[config.mk]
export PLATFORM = ihp-sg13g2
export DESIGN_NAME = uart_irq_baud_monitor
export DESIGN_NICKNAME = d
export VERILOG_FILES = /design/src/rtl/uart_irq_baud_monitor.sv
export SDC_FILE = /design/constraint.sdc
export NUM_CORES = 1
export LEC_CHECK = 0
export ABC_AREA = 1
export BUFFER_PORTS_ARGS = -buffer_cell sg13g2_buf_2
export CAP_MARGIN = 20
export CORE_UTILIZATION = 57
export DETAILED_ROUTE_END_ITERATION = 8
export MAX_ROUTING_LAYER = Metal4
export PLACE_DENSITY = 0.81
export SYNTH_ARGS = -nofsm -noshare
export SYNTH_HDL_FRONTEND = slang
export SYNTH_SLANG_ARGS = --single-unit
[constraint.sdc]
create_clock -name CLK -period 1.8 [get_ports CLK]
set_clock_uncertainty 0.1 [all_clocks]
set_input_delay 0.54 -clock CLK [delete_from_list [all_inputs] [get_ports CLK]]
set_output_delay 0.54 -clock CLK [all_outputs]
set_load 0.02 [all_outputs]
[src/rtl/uart_irq_baud_monitor.sv]
// uart_irq_baud_monitor
//
// Receive-side observer for a UART's interrupt and baud clock outputs.
// Both inputs are asynchronous to CLK and are synchronised first. IRQ rising
// edges become a sticky pending flag with an acknowledge handshake, plus a
// saturating edge counter. The baud_out period is measured in CLK cycles, and
// lock is reported once STABLE_N consecutive equal periods have been seen.
//
// Ports:
//   CLK           clock, all logic on the rising edge
//   RST           synchronous active-high reset
//   IRQ           UART interrupt request (async)
//   baud_out      UART baud clock (async)
//   irq_ack       host acknowledge, clears irq_pending
//   irq_level     synchronised IRQ level
//   irq_pending   sticky flag, set on an IRQ rising edge
//   irq_rise_cnt  saturating count of IRQ rising edges
//   baud_period   last measured baud_out period in CLK cycles
//   baud_valid    one-cycle pulse when baud_period updates
//   baud_locked   STABLE_N consecutive equal periods seen
//   baud_timeout  sticky flag, period counter saturated without an edge

module uart_irq_baud_monitor #(
  parameter int SYNC_STAGES = 2,
  parameter int PERIOD_W    = 16,
  parameter int CNT_W       = 8,
  parameter int STABLE_N    = 4
) (
  input  logic                CLK,
  input  logic                RST,
  input  logic                IRQ,
  input  logic                baud_out,
  input  logic                irq_ack,
  output logic                irq_level,
  output logic                irq_pending,
  output logic [CNT_W-1:0]    irq_rise_cnt,
  output logic [PERIOD_W-1:0] baud_period,
  output logic                baud_valid,
  output logic                baud_locked,
  output logic                baud_timeout
);

  localparam int STAB_W = $clog2(STABLE_N + 1);

  localparam logic [PERIOD_W-1:0] PCNT_MAX = '1;
  localparam logic [PERIOD_W-1:0] PCNT_ONE = {{(PERIOD_W-1){1'b0}}, 1'b1};
  localparam logic [CNT_W-1:0]    CNT_MAX  = '1;
  localparam logic [CNT_W-1:0]    CNT_ONE  = {{(CNT_W-1){1'b0}}, 1'b1};
  localparam logic [STAB_W-1:0]   STAB_MAX = STAB_W'(STABLE_N);
  localparam logic [STAB_W-1:0]   STAB_ONE = {{(STAB_W-1){1'b0}}, 1'b1};

  typedef enum logic {IDLE, MEASURE} state_t;

  logic [SYNC_STAGES-1:0] irq_sync;
  logic [SYNC_STAGES-1:0] baud_sync;
  logic                   irq_d;
  logic                   baud_d;
  logic                   irq_s;
  logic                   baud_s;
  logic                   irq_rise;
  logic                   baud_rise;

  state_t                 state;
  state_t                 state_next;
  logic [PERIOD_W-1:0]    pcnt;
  logic [STAB_W-1:0]      stab;
  logic                   start;
  logic                   capture;
  logic                   expire;

  // Synchroniser chains plus one extra registered copy for edge detection.
  always_ff @(posedge CLK) begin
    if (RST) begin
      irq_sync  <= '0;
      baud_sync <= '0;
      irq_d     <= 1'b0;
      baud_d    <= 1'b0;
    end else begin
      irq_sync  <= {irq_sync[SYNC_STAGES-2:0], IRQ};
      baud_sync <= {baud_sync[SYNC_STAGES-2:0], baud_out};
      irq_d     <= irq_s;
      baud_d    <= baud_s;
    end
  end

  assign irq_s     = irq_sync[SYNC_STAGES-1];
  assign baud_s    = baud_sync[SYNC_STAGES-1];
  assign irq_rise  = irq_s & ~irq_d;
  assign baud_rise = baud_s & ~baud_d;
  assign irq_level = irq_s;

  // Pending flag: a new rising edge takes priority over an acknowledge in
  // the same cycle, so an interrupt is never lost. The edge counter is
  // independent of the handshake and sticks at its maximum.
  always_ff @(posedge CLK) begin
    if (RST) begin
      irq_pending  <= 1'b0;
      irq_rise_cnt <= '0;
    end else begin
      if (irq_rise) begin
        irq_pending <= 1'b1;
      end else if (irq_ack) begin
        irq_pending <= 1'b0;
      end
      if (irq_rise && (irq_rise_cnt != CNT_MAX)) begin
        irq_rise_cnt <= irq_rise_cnt + CNT_ONE;
      end
    end
  end

  // Baud FSM state register.
  always_ff @(posedge CLK) begin
    if (RST) begin
      state <= IDLE;
    end else begin
      state <= state_next;
    end
  end

  // Next state: the first edge opens a measurement; saturation without an
  // edge abandons it. An edge in the saturating cycle still counts.
  always_comb begin
    state_next = state;
    case (state)
      IDLE:    if (baud_rise) state_next = MEASURE;
      MEASURE: if (!baud_rise && (pcnt == PCNT_MAX)) state_next = IDLE;
      default: state_next = IDLE;
    endcase
  end

  // FSM strobes driving the measurement datapath.
  always_comb begin
    start   = 1'b0;
    capture = 1'b0;
    expire  = 1'b0;
    case (state)
      IDLE:    start = baud_rise;
      MEASURE: begin
        capture = baud_rise;
        expire  = !baud_rise && (pcnt == PCNT_MAX);
      end
      default: ;
    endcase
  end

  // Period counter and result registers. pcnt restarts at 1 on an edge so
  // that a baud_out period of P cycles captures exactly P. On expiry the
  // stability history is dropped but the last good period is kept.
  always_ff @(posedge CLK) begin
    if (RST) begin
      pcnt         <= '0;
      baud_period  <= '0;
      baud_valid   <= 1'b0;
      baud_timeout <= 1'b0;
      stab         <= '0;
    end else begin
      baud_valid <= capture;
      if (start || capture) begin
        pcnt <= PCNT_ONE;
      end else if (expire) begin
        pcnt <= '0;
      end else if (state == MEASURE) begin
        pcnt <= pcnt + PCNT_ONE;
      end

      if (capture) begin
        baud_period <= pcnt;
        // stab==0 marks the first measurement after IDLE, which must not
        // be compared against a stale period.
        if ((stab != '0) && (pcnt == baud_period)) begin
          if (stab != STAB_MAX) stab <= stab + STAB_ONE;
        end else begin
          stab <= STAB_ONE;
        end
      end

      if (expire) begin
        baud_timeout <= 1'b1;
        stab         <= '0;
      end
    end
  end

  assign baud_locked = (stab == STAB_MAX);

endmodule
[ihp-sg13g2_excerpts/config.mk]
# Some lines of ihp-sg13g2/config.mk
# A value set with ?= is a default, which the design's own settings replace.
export DONT_USE_CELLS += \
sg13g2_lgcp_1 \
sg13g2_sighold \
sg13g2_slgcp_1 \
sg13g2_dfrbp_2
export IO_PLACER_V ?= Metal2
export IO_PLACER_H ?= Metal3
export CORE_MARGIN ?= 17.5
export PLACE_DENSITY ?= 0.65
export MIN_ROUTING_LAYER    ?= Metal2
export MAX_ROUTING_LAYER    ?= Metal5
[ihp-sg13g2_excerpts/tech.lef]
# Some lines of ihp-sg13g2/lef/sg13g2_tech.lef
LAYER Metal2
  TYPE ROUTING ;
  DIRECTION VERTICAL ;
  PITCH 0.48 ;
  WIDTH 0.20 ;
END Metal2
LAYER Metal3
  TYPE ROUTING ;
  DIRECTION HORIZONTAL ;
  PITCH 0.42 ;
  WIDTH 0.20 ;
END Metal3
LAYER Metal4
  TYPE ROUTING ;
  DIRECTION VERTICAL ;
  PITCH 0.48 ;
  WIDTH 0.20 ;
END Metal4
LAYER Metal5
  TYPE ROUTING ;
  DIRECTION HORIZONTAL ;
  PITCH 0.42 ;
  WIDTH 0.20 ;
END Metal5
# Some lines of ihp-sg13g2/lef/sg13g2_stdcell.lef
SITE CoreSite
  CLASS CORE ;
  SIZE 0.48 BY 3.78 ;
END CoreSite
[ihp-sg13g2_excerpts/setRC.tcl]
# Some lines of ihp-sg13g2/setRC.tcl
# kohm/um and pF/um, for estimates until the routed wires are extracted.
set_layer_rc -layer Metal2 -resistance 2.53519E-03 -capacitance 1.69121E-04
set_layer_rc -layer Metal3 -resistance 1.54329E-03 -capacitance 1.82832E-04
set_layer_rc -layer Metal4 -resistance 6.31424E-04 -capacitance 1.66454E-04
set_layer_rc -layer Metal5 -resistance 6.84051E-04 -capacitance 8.57431E-05
set_wire_rc -signal -resistance 2.07259E-03 -capacitance 1.73072E-04
set_wire_rc -clock -resistance 2.48603E-03 -capacitance 1.44812E-04
[ihp-sg13g2_excerpts/cells.lib]
/* An excerpt, not the whole library; the values are those that the flow read. It holds, for a
   selection of cell families, the type with the most instances after synthesis of the first run.
   Some cells of the worst setup path after layout of the first run are included. Delay tables are
   given for some arcs of that path. Everything else is left out. */
/* ihp-sg13g2/lib/sg13g2_stdcell_typ_1p20V_25C.lib */
library (sg13g2_stdcell_typ_1p20V_25C) {
  delay_model : table_lookup;
  capacitive_load_unit (1,pf);
  leakage_power_unit : "1pW";
  time_unit : "1ns";
  voltage_unit : "1V";
  input_threshold_pct_fall : 50;
  input_threshold_pct_rise : 50;
  nom_temperature : 25;
  nom_voltage : 1.2;
  output_threshold_pct_fall : 50;
  output_threshold_pct_rise : 50;
  slew_lower_threshold_pct_fall : 20;
  slew_lower_threshold_pct_rise : 20;
  slew_upper_threshold_pct_fall : 80;
  slew_upper_threshold_pct_rise : 80;
  operating_conditions (sg13g2_stdcell_typ_1p20V_25C) {
    process : 1;
    temperature : 25;
    voltage : 1.2;
  }
  lu_table_template (TIMING_DELAY_7x7ds1) {
    variable_1 : input_net_transition;
    variable_2 : total_output_net_capacitance;
  }
  cell (sg13g2_a21oi_1) {
    area : 9.072;
    cell_leakage_power : 114.477;
    pin (Y) {
      direction : "output";
      function : "!((A1*A2)+B1)";
      max_capacitance : 0.3;
    }
    pin (A1) {
      direction : "input";
      capacitance : 0.00301392;
    }
    pin (A2) {
      direction : "input";
      capacitance : 0.00304949;
    }
    pin (B1) {
      direction : "input";
      capacitance : 0.00287829;
    }
  }
  cell (sg13g2_dfrbpq_1) {
    area : 48.9888;
    cell_leakage_power : 510.516;
    pin (Q) {
      direction : "output";
      function : "IQ";
      max_capacitance : 0.3;
      timing () {
        related_pin : "CLK";
        timing_sense : non_unate;
        timing_type : rising_edge;
        cell_rise (TIMING_DELAY_7x7ds1) {
          index_1 ("0.0186, 0.0966, 0.174, 0.3294, 0.6408, 1.263, 2.5074");
          index_2 ("0.001, 0.0234, 0.039, 0.0648, 0.108, 0.18, 0.3");
          values ( \
            "0.156312, 0.221556, 0.264872, 0.336742, 0.456284, 0.655461, 0.98727", \
            "0.193883, 0.259702, 0.303134, 0.374646, 0.494267, 0.693571, 1.02603", \
            "0.219552, 0.28525, 0.328671, 0.400172, 0.519756, 0.718981, 1.05283", \
            "0.258003, 0.323679, 0.367198, 0.438686, 0.558207, 0.75734, 1.0894", \
            "0.313349, 0.378983, 0.422406, 0.494019, 0.613563, 0.812697, 1.14462", \
            "0.389671, 0.455303, 0.498808, 0.570266, 0.689911, 0.889149, 1.22102", \
            "0.492522, 0.55849, 0.601935, 0.673454, 0.793027, 0.992345, 1.32417" \
          );
        }
      }
    }
    pin (CLK) {
      direction : "input";
      capacitance : 0.00276968;
    }
    pin (D) {
      direction : "input";
      capacitance : 0.00141962;
    }
    pin (RESET_B) {
      direction : "input";
      capacitance : 0.00508666;
    }
    ff (IQ,IQN) {
      clear : "RESET_B'";
      clocked_on : "CLK";
      next_state : "D";
    }
  }
  cell (sg13g2_inv_1) {
    area : 5.4432;
    cell_leakage_power : 63.0032;
    pin (Y) {
      direction : "output";
      function : "!(A)";
      max_capacitance : 0.3;
    }
    pin (A) {
      direction : "input";
      capacitance : 0.00286745;
    }
  }
  cell (sg13g2_nand2_1) {
    area : 7.2576;
    cell_leakage_power : 81.2456;
    pin (Y) {
      direction : "output";
      function : "!(A*B)";
      max_capacitance : 0.3;
    }
    pin (A) {
      direction : "input";
      capacitance : 0.00288593;
    }
    pin (B) {
      direction : "input";
      capacitance : 0.00297812;
    }
  }
  cell (sg13g2_nand3_1) {
    area : 9.072;
    pin (Y) {
      direction : "output";
      function : "!(A*B*C)";
      max_capacitance : 0.3;
      timing () {
        related_pin : "B";
        timing_sense : negative_unate;
        timing_type : combinational;
        cell_fall (TIMING_DELAY_7x7ds1) {
          index_1 ("0.0186, 0.0966, 0.174, 0.3294, 0.6408, 1.263, 2.5074");
          index_2 ("0.001, 0.0234, 0.039, 0.0648, 0.108, 0.18, 0.3");
          values ( \
            "0.0533148, 0.188643, 0.281644, 0.435409, 0.692412, 1.12095, 1.83511", \
            "0.0793009, 0.223065, 0.316535, 0.470481, 0.727995, 1.15692, 1.87092", \
            "0.0964369, 0.254611, 0.349713, 0.504202, 0.761771, 1.19054, 1.9057", \
            "0.119542, 0.308527, 0.411013, 0.569884, 0.82877, 1.25777, 1.97299", \
            "0.151558, 0.395689, 0.514605, 0.689952, 0.960926, 1.39386, 2.10871", \
            "0.19783, 0.52577, 0.675432, 0.886294, 1.19177, 1.65365, 2.38264", \
            "0.268195, 0.709684, 0.911292, 1.18024, 1.55747, 2.09096, 2.88425" \
          );
        }
      }
    }
    pin (A) {
      direction : "input";
      capacitance : 0.00287977;
    }
    pin (B) {
      direction : "input";
      capacitance : 0.00300949;
    }
    pin (C) {
      direction : "input";
      capacitance : 0.00297917;
    }
  }
  cell (sg13g2_nor2_1) {
    area : 7.2576;
    cell_leakage_power : 82.9235;
    pin (Y) {
      direction : "output";
      function : "!(A+B)";
      max_capacitance : 0.3;
      timing () {
        related_pin : "B";
        timing_sense : negative_unate;
        timing_type : combinational;
        cell_rise (TIMING_DELAY_7x7ds1) {
          index_1 ("0.0186, 0.0966, 0.174, 0.3294, 0.6408, 1.263, 2.5074");
          index_2 ("0.001, 0.0234, 0.039, 0.0648, 0.108, 0.18, 0.3");
          values ( \
            "0.0354437, 0.167884, 0.257977, 0.406183, 0.654438, 1.06774, 1.75696", \
            "0.0583183, 0.203188, 0.293381, 0.442158, 0.690831, 1.10461, 1.79402", \
            "0.0706742, 0.236449, 0.327929, 0.476635, 0.725244, 1.14, 1.82824", \
            "0.0875366, 0.294866, 0.395804, 0.54924, 0.798443, 1.21217, 1.90141", \
            "0.110238, 0.382659, 0.507416, 0.682432, 0.944948, 1.36212, 2.05097", \
            "0.139966, 0.503209, 0.664244, 0.885028, 1.19355, 1.64636, 2.34522", \
            "0.178398, 0.659607, 0.878351, 1.16965, 1.5666, 2.11326, 2.89652" \
          );
        }
      }
    }
    pin (A) {
      direction : "input";
      capacitance : 0.00304068;
    }
    pin (B) {
      direction : "input";
      capacitance : 0.00291906;
    }
  }
}
* The excerpt's cells in the synthesized netlist of the first run
** Cells by type
- dfrbpq_1 :: number 53, area 2596.4 µm²
- nor2_1 :: number 33, area 239.5 µm²
- inv_1 :: number 33, area 179.6 µm²
- a21oi_1 :: number 28, area 254.0 µm²
- nand2_1 :: number 23, area 166.9 µm²
- nand3_1 :: number 11, area 99.8 µm²
- other types (15) :: number 97, area 1043.3 µm²
- all cells :: number 278, area 4579.5 µm²

* Cell delays on the worst setup path of the routed design of the first run
With extracted wires. A load is pins plus wire; the timer also models wire resistance, so a delay can differ from the table's value at that load.
** Start of the path
- Kind :: register to register
- Launch clock arrival :: 0.2283 ns
** Arcs
- dfrbpq_1 :: arc CLK -> Q, transitions rise -> rise, input wire delay 0.0000 ns, slew at the input 0.0490 ns, fanout 5, load 0.0223 pF, cell delay 0.2330 ns
- nand3_1 :: arc B -> Y, transitions rise -> fall, input wire delay 0.0002 ns, slew at the input 0.0974 ns, fanout 2, load 0.0117 pF, cell delay 0.1481 ns
- buf_1 :: arc A -> X, transitions fall -> fall, input wire delay 0.0001 ns, slew at the input 0.1252 ns, fanout 4, load 0.0188 pF, cell delay 0.1382 ns
- nor3_1 :: arc C -> Y, transitions fall -> rise, input wire delay 0.0001 ns, slew at the input 0.0680 ns, fanout 2, load 0.0117 pF, cell delay 0.1681 ns
- nand4_1 :: arc C -> Y, transitions rise -> fall, input wire delay 0.0001 ns, slew at the input 0.1809 ns, fanout 3, load 0.0171 pF, cell delay 0.2613 ns
- nor3_2 :: arc C -> Y, transitions fall -> rise, input wire delay 0.0001 ns, slew at the input 0.2219 ns, fanout 3, load 0.0131 pF, cell delay 0.1539 ns
- nand2_1 :: arc A -> Y, transitions rise -> fall, input wire delay 0.0001 ns, slew at the input 0.1390 ns, fanout 3, load 0.0132 pF, cell delay 0.1281 ns
- o21ai_1 :: arc A2 -> Y, transitions fall -> rise, input wire delay 0.0001 ns, slew at the input 0.1037 ns, fanout 1, load 0.0040 pF, cell delay 0.1123 ns
- nand2_1 :: arc A -> Y, transitions rise -> fall, input wire delay 0.0000 ns, slew at the input 0.0864 ns, fanout 1, load 0.0053 pF, cell delay 0.0710 ns
- nor2_1 :: arc B -> Y, transitions fall -> rise, input wire delay 0.0000 ns, slew at the input 0.0521 ns, fanout 1, load 0.0027 pF, cell delay 0.0556 ns
** At the end point
- Data arrival time :: 1.6990 ns
- Data required time :: 1.8081 ns
- Setup slack :: 0.1091 ns

==> reports/results.txt, run 1 <==
Top Usage Layer GRT = Metal2
# IOs = 34
Period minus WS final = 1.69 ns
Gr usage total = 9.87%
Setup slack on the worst flop-to-flop path = 0.11 ns
Worst min path class = reg2reg
Die Ht = 125 um
Nets = 388
Run status = completed
Fin. max-slew vios = 0
Average cell area after synthesis = 16.5 sq um
Simple-gate share of the synthesized area = 20.7%
Hold path cells = 1
CTS tree = built
CTS buffer count = 9
Post-DR vias/cell = 5.11
Worst EP required = 1.81 ns
Fin Hold WS = 0.163 ns
Setup-failing EPs final = 0
Largest net degree at the start of global routing = 9
Largest family of logic cells by synthesized area = simple AND/OR/NAND/NOR gates
Share of post-route cells with drive strength above 1 = 13.0%
Total congestion overflow = 0
Worst VDD drop = 2150 uV
Hpwl dp = 5.87 mm
Maximum capacitance violations = 0
Max-fanout violation count = 0
Post-CTS Hold Buffers = 0
RePlAce Congestion = 0.577
H-tree levels = 3
Core Region = 7760 sq um
Worst Reg2Reg Path Length in Cells = 9
Pwr dens = 386 nW/um^2
GR Metal4 Demand/Resource = 0%
Hold_sp = baud_sync[0]
Pre-CTS worst setup slack = 0.124 ns
Row cnt = 23
Post-synthesis instance area = 4580 sq um
Routed WL = 7.38 mm
Post-layout util = 70.6%
Synth top area cells = dfrbpq_1 57%, a21oi_1 5.5%, nor2_1 5.2%
Setup slack after layout = 0.109 ns
Xor/xnor share of the synthesized area = 7.61%
Crit path from = state
Remaining DRCs = 0
Synth cell types = 21
CTS Sinks = 53
Vias in the first global route = 2062
Wire length per cell = 19.2 um
Number of port buffers = 33
Initial Utilization = 59.0%
Area delta synth->final = 19.7%
Initial antenna violation count = 0
Synth Flop Type = dfrbpq_1
Clock Path Buffers = 2
WS Path Type = reg2reg
Compound-Gate Fraction of Synth Area = 9.31%
Nature of the critical path endpoint = flop
Normalized max-slew margin = 85.3%
Tot Pwr = 2.12 mW
Slew @ Worst Pin = 0.368 ns
GR Layer Usage Metal2 = 18.4%
Metal3 Usage GRT = 10.9%
ANT nets after route = 0
CP max FO = 5
Post-synth top area share = 56.7%
Synth cell count leaders = 53 x dfrbpq_1, 33 x inv_1, 33 x nor2_1
Die area = 15500 sq um
Period utilization = 93.9%
Root Buffer = buf_4
DR pass1 iterations = 4
Sequential area share after synthesis = 56.7%
Initial DRC count = 98
Worst path arrival time = 1.70 ns
Post-Syn Instances = 278
Fmax = 0.591 GHz
Tap Cells = 0
Worst-path clk slew = 0.05 ns
Worst-Skew Late Latency = 0.23 ns
Reg2reg start = state
Yosys reg bits = 53
Warning count from the yosys run = 1
Cell with the most instances after synthesis = dfrbpq_1
Critical Path Start Type = flop
Leakage = 167 nW
First-pass GRT wire length = 12.4 mm
Cell taking the most area after synthesis = dfrbpq_1
Multiplexer share of the synthesized area = 0%
Final hold vios = 0
Ant. Diodes = 0
DR vias = 1961
Chip width = 125 um
==> sequential cells by signal, summed over array words and instances, names as in the netlist, 2 cells and up <==
signal and count:
baud_period 16, pcnt 16, irq_rise_cnt 8, stab 3
baud_sync 2, irq_sync 2
==> final timing paths <==
kind | endpoint
worst max-delay path | pcnt[12]
worst min-delay path | baud_sync[1]
worst max register to register | pcnt[12]
worst min register to register | baud_sync[1]
==> cells in the final DEF, fill, tap and decap left out <==
cell type	count
dfrbpq_1	53
tiehi	53
inv_1	36
buf_2	35
nor2_1	33
a21oi_1	28
nand2_1	23
o21ai_1	19
xor2_1	16
nor3_1	14
buf_1	14
nand3_1	11
nor2b_1	10
buf_4	9
xnor2_1	8
nand4_1	6
nand2b_1	5
nor4_1	3
nor3_2	2
nor2_2	2
and2_1	2
nand2b_2	1
buf_8	1
==> layer usage <==
layer   routed length, um  vias up
Metal3               3100       24
Metal2               4200      838
Metal4                 73        0
Metal5                  0        -
Metal1                  -     1099
==> layout make-up <==
class	count	area [sq um]
Fill cell	373	2280
Timing Repair Buffer	50	443
Inverter	33	180
Multi-Input combinational cell	183	1730
Clock buffer	9	131
Sequential cell	53	2600
Clock inverter	3	16.3
Tie cell	53	385
==> power breakdown <==
| group | switching, mW | internal [mW] |
|---|---|---|
| logic | 0.0505 | 0.0236 |
| clock network | 0.242 | 0.189 |
| registers | 0.00607 | 1.60 |
==> cells by family (layout without fill, tap and decap cells) <==
family / Yosys count / count (layout)
AND/OR/NAND/NOR: 112 / 112
flip-flops: 53 / 53
AO/OA/AOI/OAI: 47 / 47
buffers and inverters: 41 / 95
XOR/XNOR: 24 / 24
other: 1 / 53
==> repair_timing <==
item,CTS,global route
endpoints found under the setup margin,0,14
resized for setup,0,2
setup buffers,0,3
==> per-stage QoR <==
step	instance area (sq um)	TNS, ns	instances
after floorplan	4960	0	330
after detailed placement	5300	0	369
final	5480	0	384
after CTS	5450	0	381
after global routing	5480	-0.0232	384
after global placement	5300	0	369
==> worst max-delay path, cell delays in order (launching register included) <==
cell	delay (ns)
dfrbpq_1	0.23
nand3_1	0.15
buf_1	0.14
nor3_1	0.17
nand4_1	0.26
nor3_2	0.15
nand2_1	0.13
o21ai_1	0.11
nand2_1	0.07
nor2_1	0.06
No activity file was read; power rests on OpenSTA's default activity.
==> run 2, diff against run 1 <==
Settings changed: REMOVE_ABC_BUFFERS set to 1.
==> reports/results.txt, run 2 (synthesized netlist as in run 1, its figures left out) <==
Worst min path class = reg2reg
Area delta synth->final = 19.6% (about the same)
Largest net degree at the start of global routing = 9 (unchanged)
Gr usage total = 9.95% (+0.083 points)
WL Metal4 = 61 um (-16%)
Wire length per cell = 19.1 um (-0.44%)
Initial DRC count = 72 (-27%)
Setup slack after layout = 0.161 ns (+0.0521 ns)
CTS buffer count = 9 (unchanged)
Fill count = 379 (+1.6%)
Setup-failing EPs final = 0 (unchanged)
Worst path arrival time = 1.64 ns (-0.06 ns)
Maximum capacitance violations = 0 (unchanged)
Metal3 wire len = 3.13 mm (+0.90%)
CP max FO = 5 (unchanged)
Die Ht = 125 um (unchanged)
DR vias = 1971 (+0.51%)
Remaining DRCs = 0 (unchanged)
WS Path Type = reg2reg
Worst-path clk slew = 0.05 ns (about the same)
Core Region = 7760 sq um (unchanged)
Nets = 389 (+0.26%)
H-tree levels = 3 (unchanged)
Period minus WS final = 1.64 ns (-0.0521 ns)
DR pass1 iterations = 4 (unchanged)
Period utilization = 91.0% (-2.9 points)
Hpwl dp = 5.83 mm (-0.67%)
Number of port buffers = 33 (unchanged)
Chip width = 125 um (unchanged)
# IOs = 34 (unchanged)
Fmax = 0.610 GHz (+3.2%)
Register area = 2600 sq um (unchanged)
Metal2 Wirelength = 4.17 mm (-0.67%)
RePlAce Congestion = 0.564 (-2.3%)
Commonest cells after routing, fill and taps aside = 53 x dfrbpq_1, 53 x tiehi, 38 x buf_2
Tot Pwr = 2.12 mW (about the same)
Pre-CTS worst setup slack = 0.0352 ns (-0.0884 ns)
Normalized max-slew margin = 90.9% (+5.6 points)
Tap Cells = 0 (unchanged)
Clock Path Buffers = 2 (unchanged)
ANT nets after route = 0 (unchanged)
Total congestion overflow = 0 (unchanged)
Die area = 15500 sq um (unchanged)
Largest registers = baud_period x16, pcnt x16, irq_rise_cnt x8
Ant. Diodes = 0 (unchanged)
Final hold vios = 0 (unchanged)
Post-DR vias/cell = 5.12 (+0.25%)
Slew @ Worst Pin = 0.227 ns (-0.141 ns)
Leakage = 165 nW (-1.2%)
Critical Path Start Type = flop
Nature of the critical path endpoint = flop
CTS Sinks = 53 (unchanged)
Worst-Skew Late Latency = 0.23 ns (about the same)
Pwr dens = 387 nW/um^2 (+0.16%)
First-pass GRT wire length = 12.3 mm (-0.76%)
Root Buffer = buf_4
Max-fanout violation count = 0 (unchanged)
Worst VDD drop = 3550 uV (+66%)
Initial antenna violation count = 0 (unchanged)
Vias in the first global route = 2079 (+0.82%)
Share of post-route cells with drive strength above 1 = 13.5% (+0.49 points)
Post-CTS Hold Buffers = 0 (unchanged)
Area of the multi-input gates = 1730 sq um (unchanged)
Row cnt = 23 (unchanged)
Routed WL = 7.36 mm (-0.18%)
Fin. max-slew vios = 0 (unchanged)
CTS tree = built
Worst EP required = 1.81 ns (about the same)
Initial Utilization = 59.0% (unchanged)
Run status = completed
==> run 2: changes by cell type in the layout (fill, tap and decap cells not counted), sizes merged <==
cell and change:
buf +1
==> run 2: final timing paths <==
| path | cells past startpoint | startpoint | slack (ns) | end |
|---|---|---|---|---|
| min | 1 | baud_sync[0] | 0.16 | baud_sync[1] |
| min reg2reg | 1 | baud_sync[0] | 0.16 | baud_sync[1] |
| max reg2reg | 9 | state | 0.16 | pcnt[12] |
| max | 9 | state | 0.16 | pcnt[12] |
==> run 2: routing by layer <==
layer	track usage (%)	part of all wire, %	up-vias
Metal4	0	0.83	0
Metal1	-	-	1106
Metal2	18.5	57	845
Metal5	-	0	-
Metal3	11.0	42	20
==> run 2: cell type report <==
class	instances	share of cell area, %
multi-input combinational	183	31.6
sequential	53	47.4
inverter	33	3.28
clock buffer	9	2.39
tie	53	7.02
timing repair buffer	51	8.02
clock inverter	3	0.298
==> run 2: worst max-delay path: stages (launching register included) <==
cell      delay (ns)
dfrbpq_1        0.23
nand3_1         0.18
nor3_1          0.20
nand4_1         0.15
buf_2           0.12
nor3_2          0.12
nand2_1         0.15
o21ai_1         0.12
nand2_1         0.07
nor2_1          0.07
==> run 2: where the power goes <==
| group | total [mW] | internal, mW | switching (mW) |
|---|---|---|---|
| Clock | 0.434 | 0.189 | 0.245 |
| Sequential | 1.61 | 1.60 | 0.00590 |
| Combinational | 0.0738 | 0.0239 | 0.0498 |
==> run 2: repair_timing <==
item                                    4_1_cts  5_1_grt
gates resized for setup                       0        3
setup buffers                                 0        3
endpoints found under the setup margin        0       15
==> run 2: through the flow <==
stage	TNS, ns	area, sq um	utilization [%]	cells	hold WS (ns)
2_1_floorplan	0	4880	-	322	0.143
3_3_place_gp	0	5290	68.2	370	0.148
3_5_place_dp	0	5290	68.2	370	0.148
4_1_cts	0	5440	70.1	382	0.162
5_1_grt	-0.0132	5480	70.5	385	0.171
6_report	0	5480	70.5	385	0.161
==> run 3, diff against run 2 <==
Settings changed: CORE_UTILIZATION 57 to 59, CTS_BUF_LIST set to sg13g2_buf_8, PLACE_DENSITY 0.81 to 0.84.
==> reports/results.txt, run 3 (synthesized netlist as in run 1, its figures left out) <==
Initial antenna violation count = 0 (unchanged)
Worst path arrival time = 1.60 ns (-0.04 ns)
Max-fanout violation count = 0 (unchanged)
Period utilization = 91.1% (+0.10 points)
Worst EP required = 1.76 ns (-0.05 ns)
Largest registers = baud_period x16, pcnt x16, irq_rise_cnt x8
Setup TNS = 0 ns (unchanged)
RePlAce Congestion = 0.580 (+2.9%)
Share of post-route cells with drive strength above 1 = 12.5% (-1.0 points)
Initial DRC count = 134 (+86%)
Non-filler instance count after layout = 385 (unchanged)
Area delta synth->final = 21.2%
Clock Path Buffers = 2 (unchanged)
WL Metal4 = 216 um (+250%)
Routed WL = 7.33 mm (-0.45%)
Largest net degree at the start of global routing = 9 (unchanged)
DR top layer = Metal4
Gr usage total = 9.75% (-0.20 points)
Root Buffer = buf_8
Worst min path class = reg2reg
Die area = 15200 sq um (-2.4%)
Tap Cells = 0 (unchanged)
# IOs = 34 (unchanged)
DR pass1 iterations = 4 (unchanged)
Normalized max-slew margin = 91.1% (+0.11 points)
Unrepaired setup endpoints after global routing = false
Vias in the first global route = 2122 (+2.1%)
Ant. Diodes = 0 (unchanged)
Chip width = 123 um (-1.2%)
Metal2 Wirelength = 4.00 mm (-4.1%)
CTS Sinks = 53 (unchanged)
CP max FO = 6 (+1)
Metal3 wire len = 3.11 mm (-0.51%)
Worst VDD drop = 3700 uV (+4.2%)
Nature of the critical path endpoint = flop
Post-CTS Hold Buffers = 0 (unchanged)
Period minus WS final = 1.64 ns (+0.00188 ns)
Remaining DRCs = 0 (unchanged)
Fmax = 0.610 GHz (-0.11%)
CTS tree = built
ANT nets after route = 0 (unchanged)
Leakage = 140 nW (-15%)
Final hold vios = 0 (unchanged)
Number of port buffers = 33 (unchanged)
Total congestion overflow = 0 (unchanged)
Initial Utilization = 62.7% (+3.7 points)
Run status = completed
Core Region = 7300 sq um (-5.9%)
Hpwl dp = 5.77 mm (-1.1%)
First-pass GRT wire length = 12.1 mm (-1.9%)
Wire length per cell = 19.0 um (-0.45%)
Setup slack after layout = 0.159 ns (-0.00188 ns)
Post-DR vias/cell = 5.19 (+1.4%)
Worst-path clk slew = 0.03 ns (-0.02 ns)
Row cnt = 22 (-4.3%)
Nets = 389 (unchanged)
DR vias = 1998 (+1.4%)
Placed Cells incl. Taps = 369 (-0.27%)
Pre-CTS worst setup slack = 0.0830 ns (+0.0478 ns)
Pwr dens = 421 nW/um^2 (+8.7%)
Maximum capacitance violations = 0 (unchanged)
Setup-failing EPs final = 0 (unchanged)
WS Path Type = reg2reg
Setup slack on the worst flop-to-flop path = 0.16 ns (about the same)
H-tree levels = 3 (unchanged)
Critical Path Start Type = flop
Commonest cells after routing, fill and taps aside = 53 x dfrbpq_1, 53 x tiehi, 36 x inv_1
Slew @ Worst Pin = 0.224 ns (-0.00276 ns)
Fin. max-slew vios = 0 (unchanged)
Worst-Skew Late Latency = 0.17 ns (-0.06 ns)
Die Ht = 123 um (-1.2%)
CTS buffer count = 9 (unchanged)
## run 3: cell types whose count changed in the layout (fill, tap and decap cells not counted)
cell | before | now
buf_1 | 13 | 17
buf_4 | 9 | 0
buf_2 | 38 | 34
buf_8 | 0 | 9
## run 3: area by class of cell
cell class / count / area (sq um)
clock buffer: 9 / 212
clock inverter: 3 / 16.3
fill: 313 / 1750
inverter: 33 / 180
multi-input combinational: 183 / 1730
sequential: 53 / 2600
tie: 53 / 385
timing repair buffer: 51 / 432
## run 3: repair_timing
action                     4_1_cts  5_1_grt
gates resized for setup          0        1
setup endpoints to repair        0       10
setup buffers                    0        4
## run 3: final timing paths
kind                                    from           end  cells after the start
worst max-delay path                   state      pcnt[12]                     10
worst min-delay path            baud_sync[0]  baud_sync[1]                      1
worst max register to register         state      pcnt[12]                     10
worst min register to register  baud_sync[0]  baud_sync[1]                      1
## run 3: worst max-delay path, stage by stage (launching register included)
cell      delay, ns
dfrbpq_1       0.22
nand3_1        0.18
nor2_2         0.12
nand3_1        0.17
nor3_2         0.11
nand3_1        0.12
nor2_2         0.10
nand2b_2       0.08
nand3_1        0.12
buf_1          0.14
nor2_1         0.05
## run 3: layer usage
layer | track usage (%) | vias up
Metal5 | - | -
Metal4 | 0.0917 | 0
Metal3 | 10.6 | 46
Metal2 | 18.3 | 845
Metal1 | - | 1107
## run 3: report_power, final
part           total [mW]  switching, mW  internal [mW]
logic              0.0745         0.0510         0.0235
clock network       0.641          0.269          0.373
registers            1.62        0.00591           1.61
## run 3: stage by stage
stage / power (mW) / instance area (sq um) / utilization (%) / hold WS (ns)
global route: 2.40 / 5550 / 76.0 / 0.161
floorplan: 1.68 / 4880 / - / 0.143
finish: 2.33 / 5550 / 76.0 / 0.157
global placement: 1.70 / 5290 / 72.4 / 0.148
CTS: 2.35 / 5510 / 75.5 / 0.160
detailed placement: 1.71 / 5290 / 72.4 / 0.151
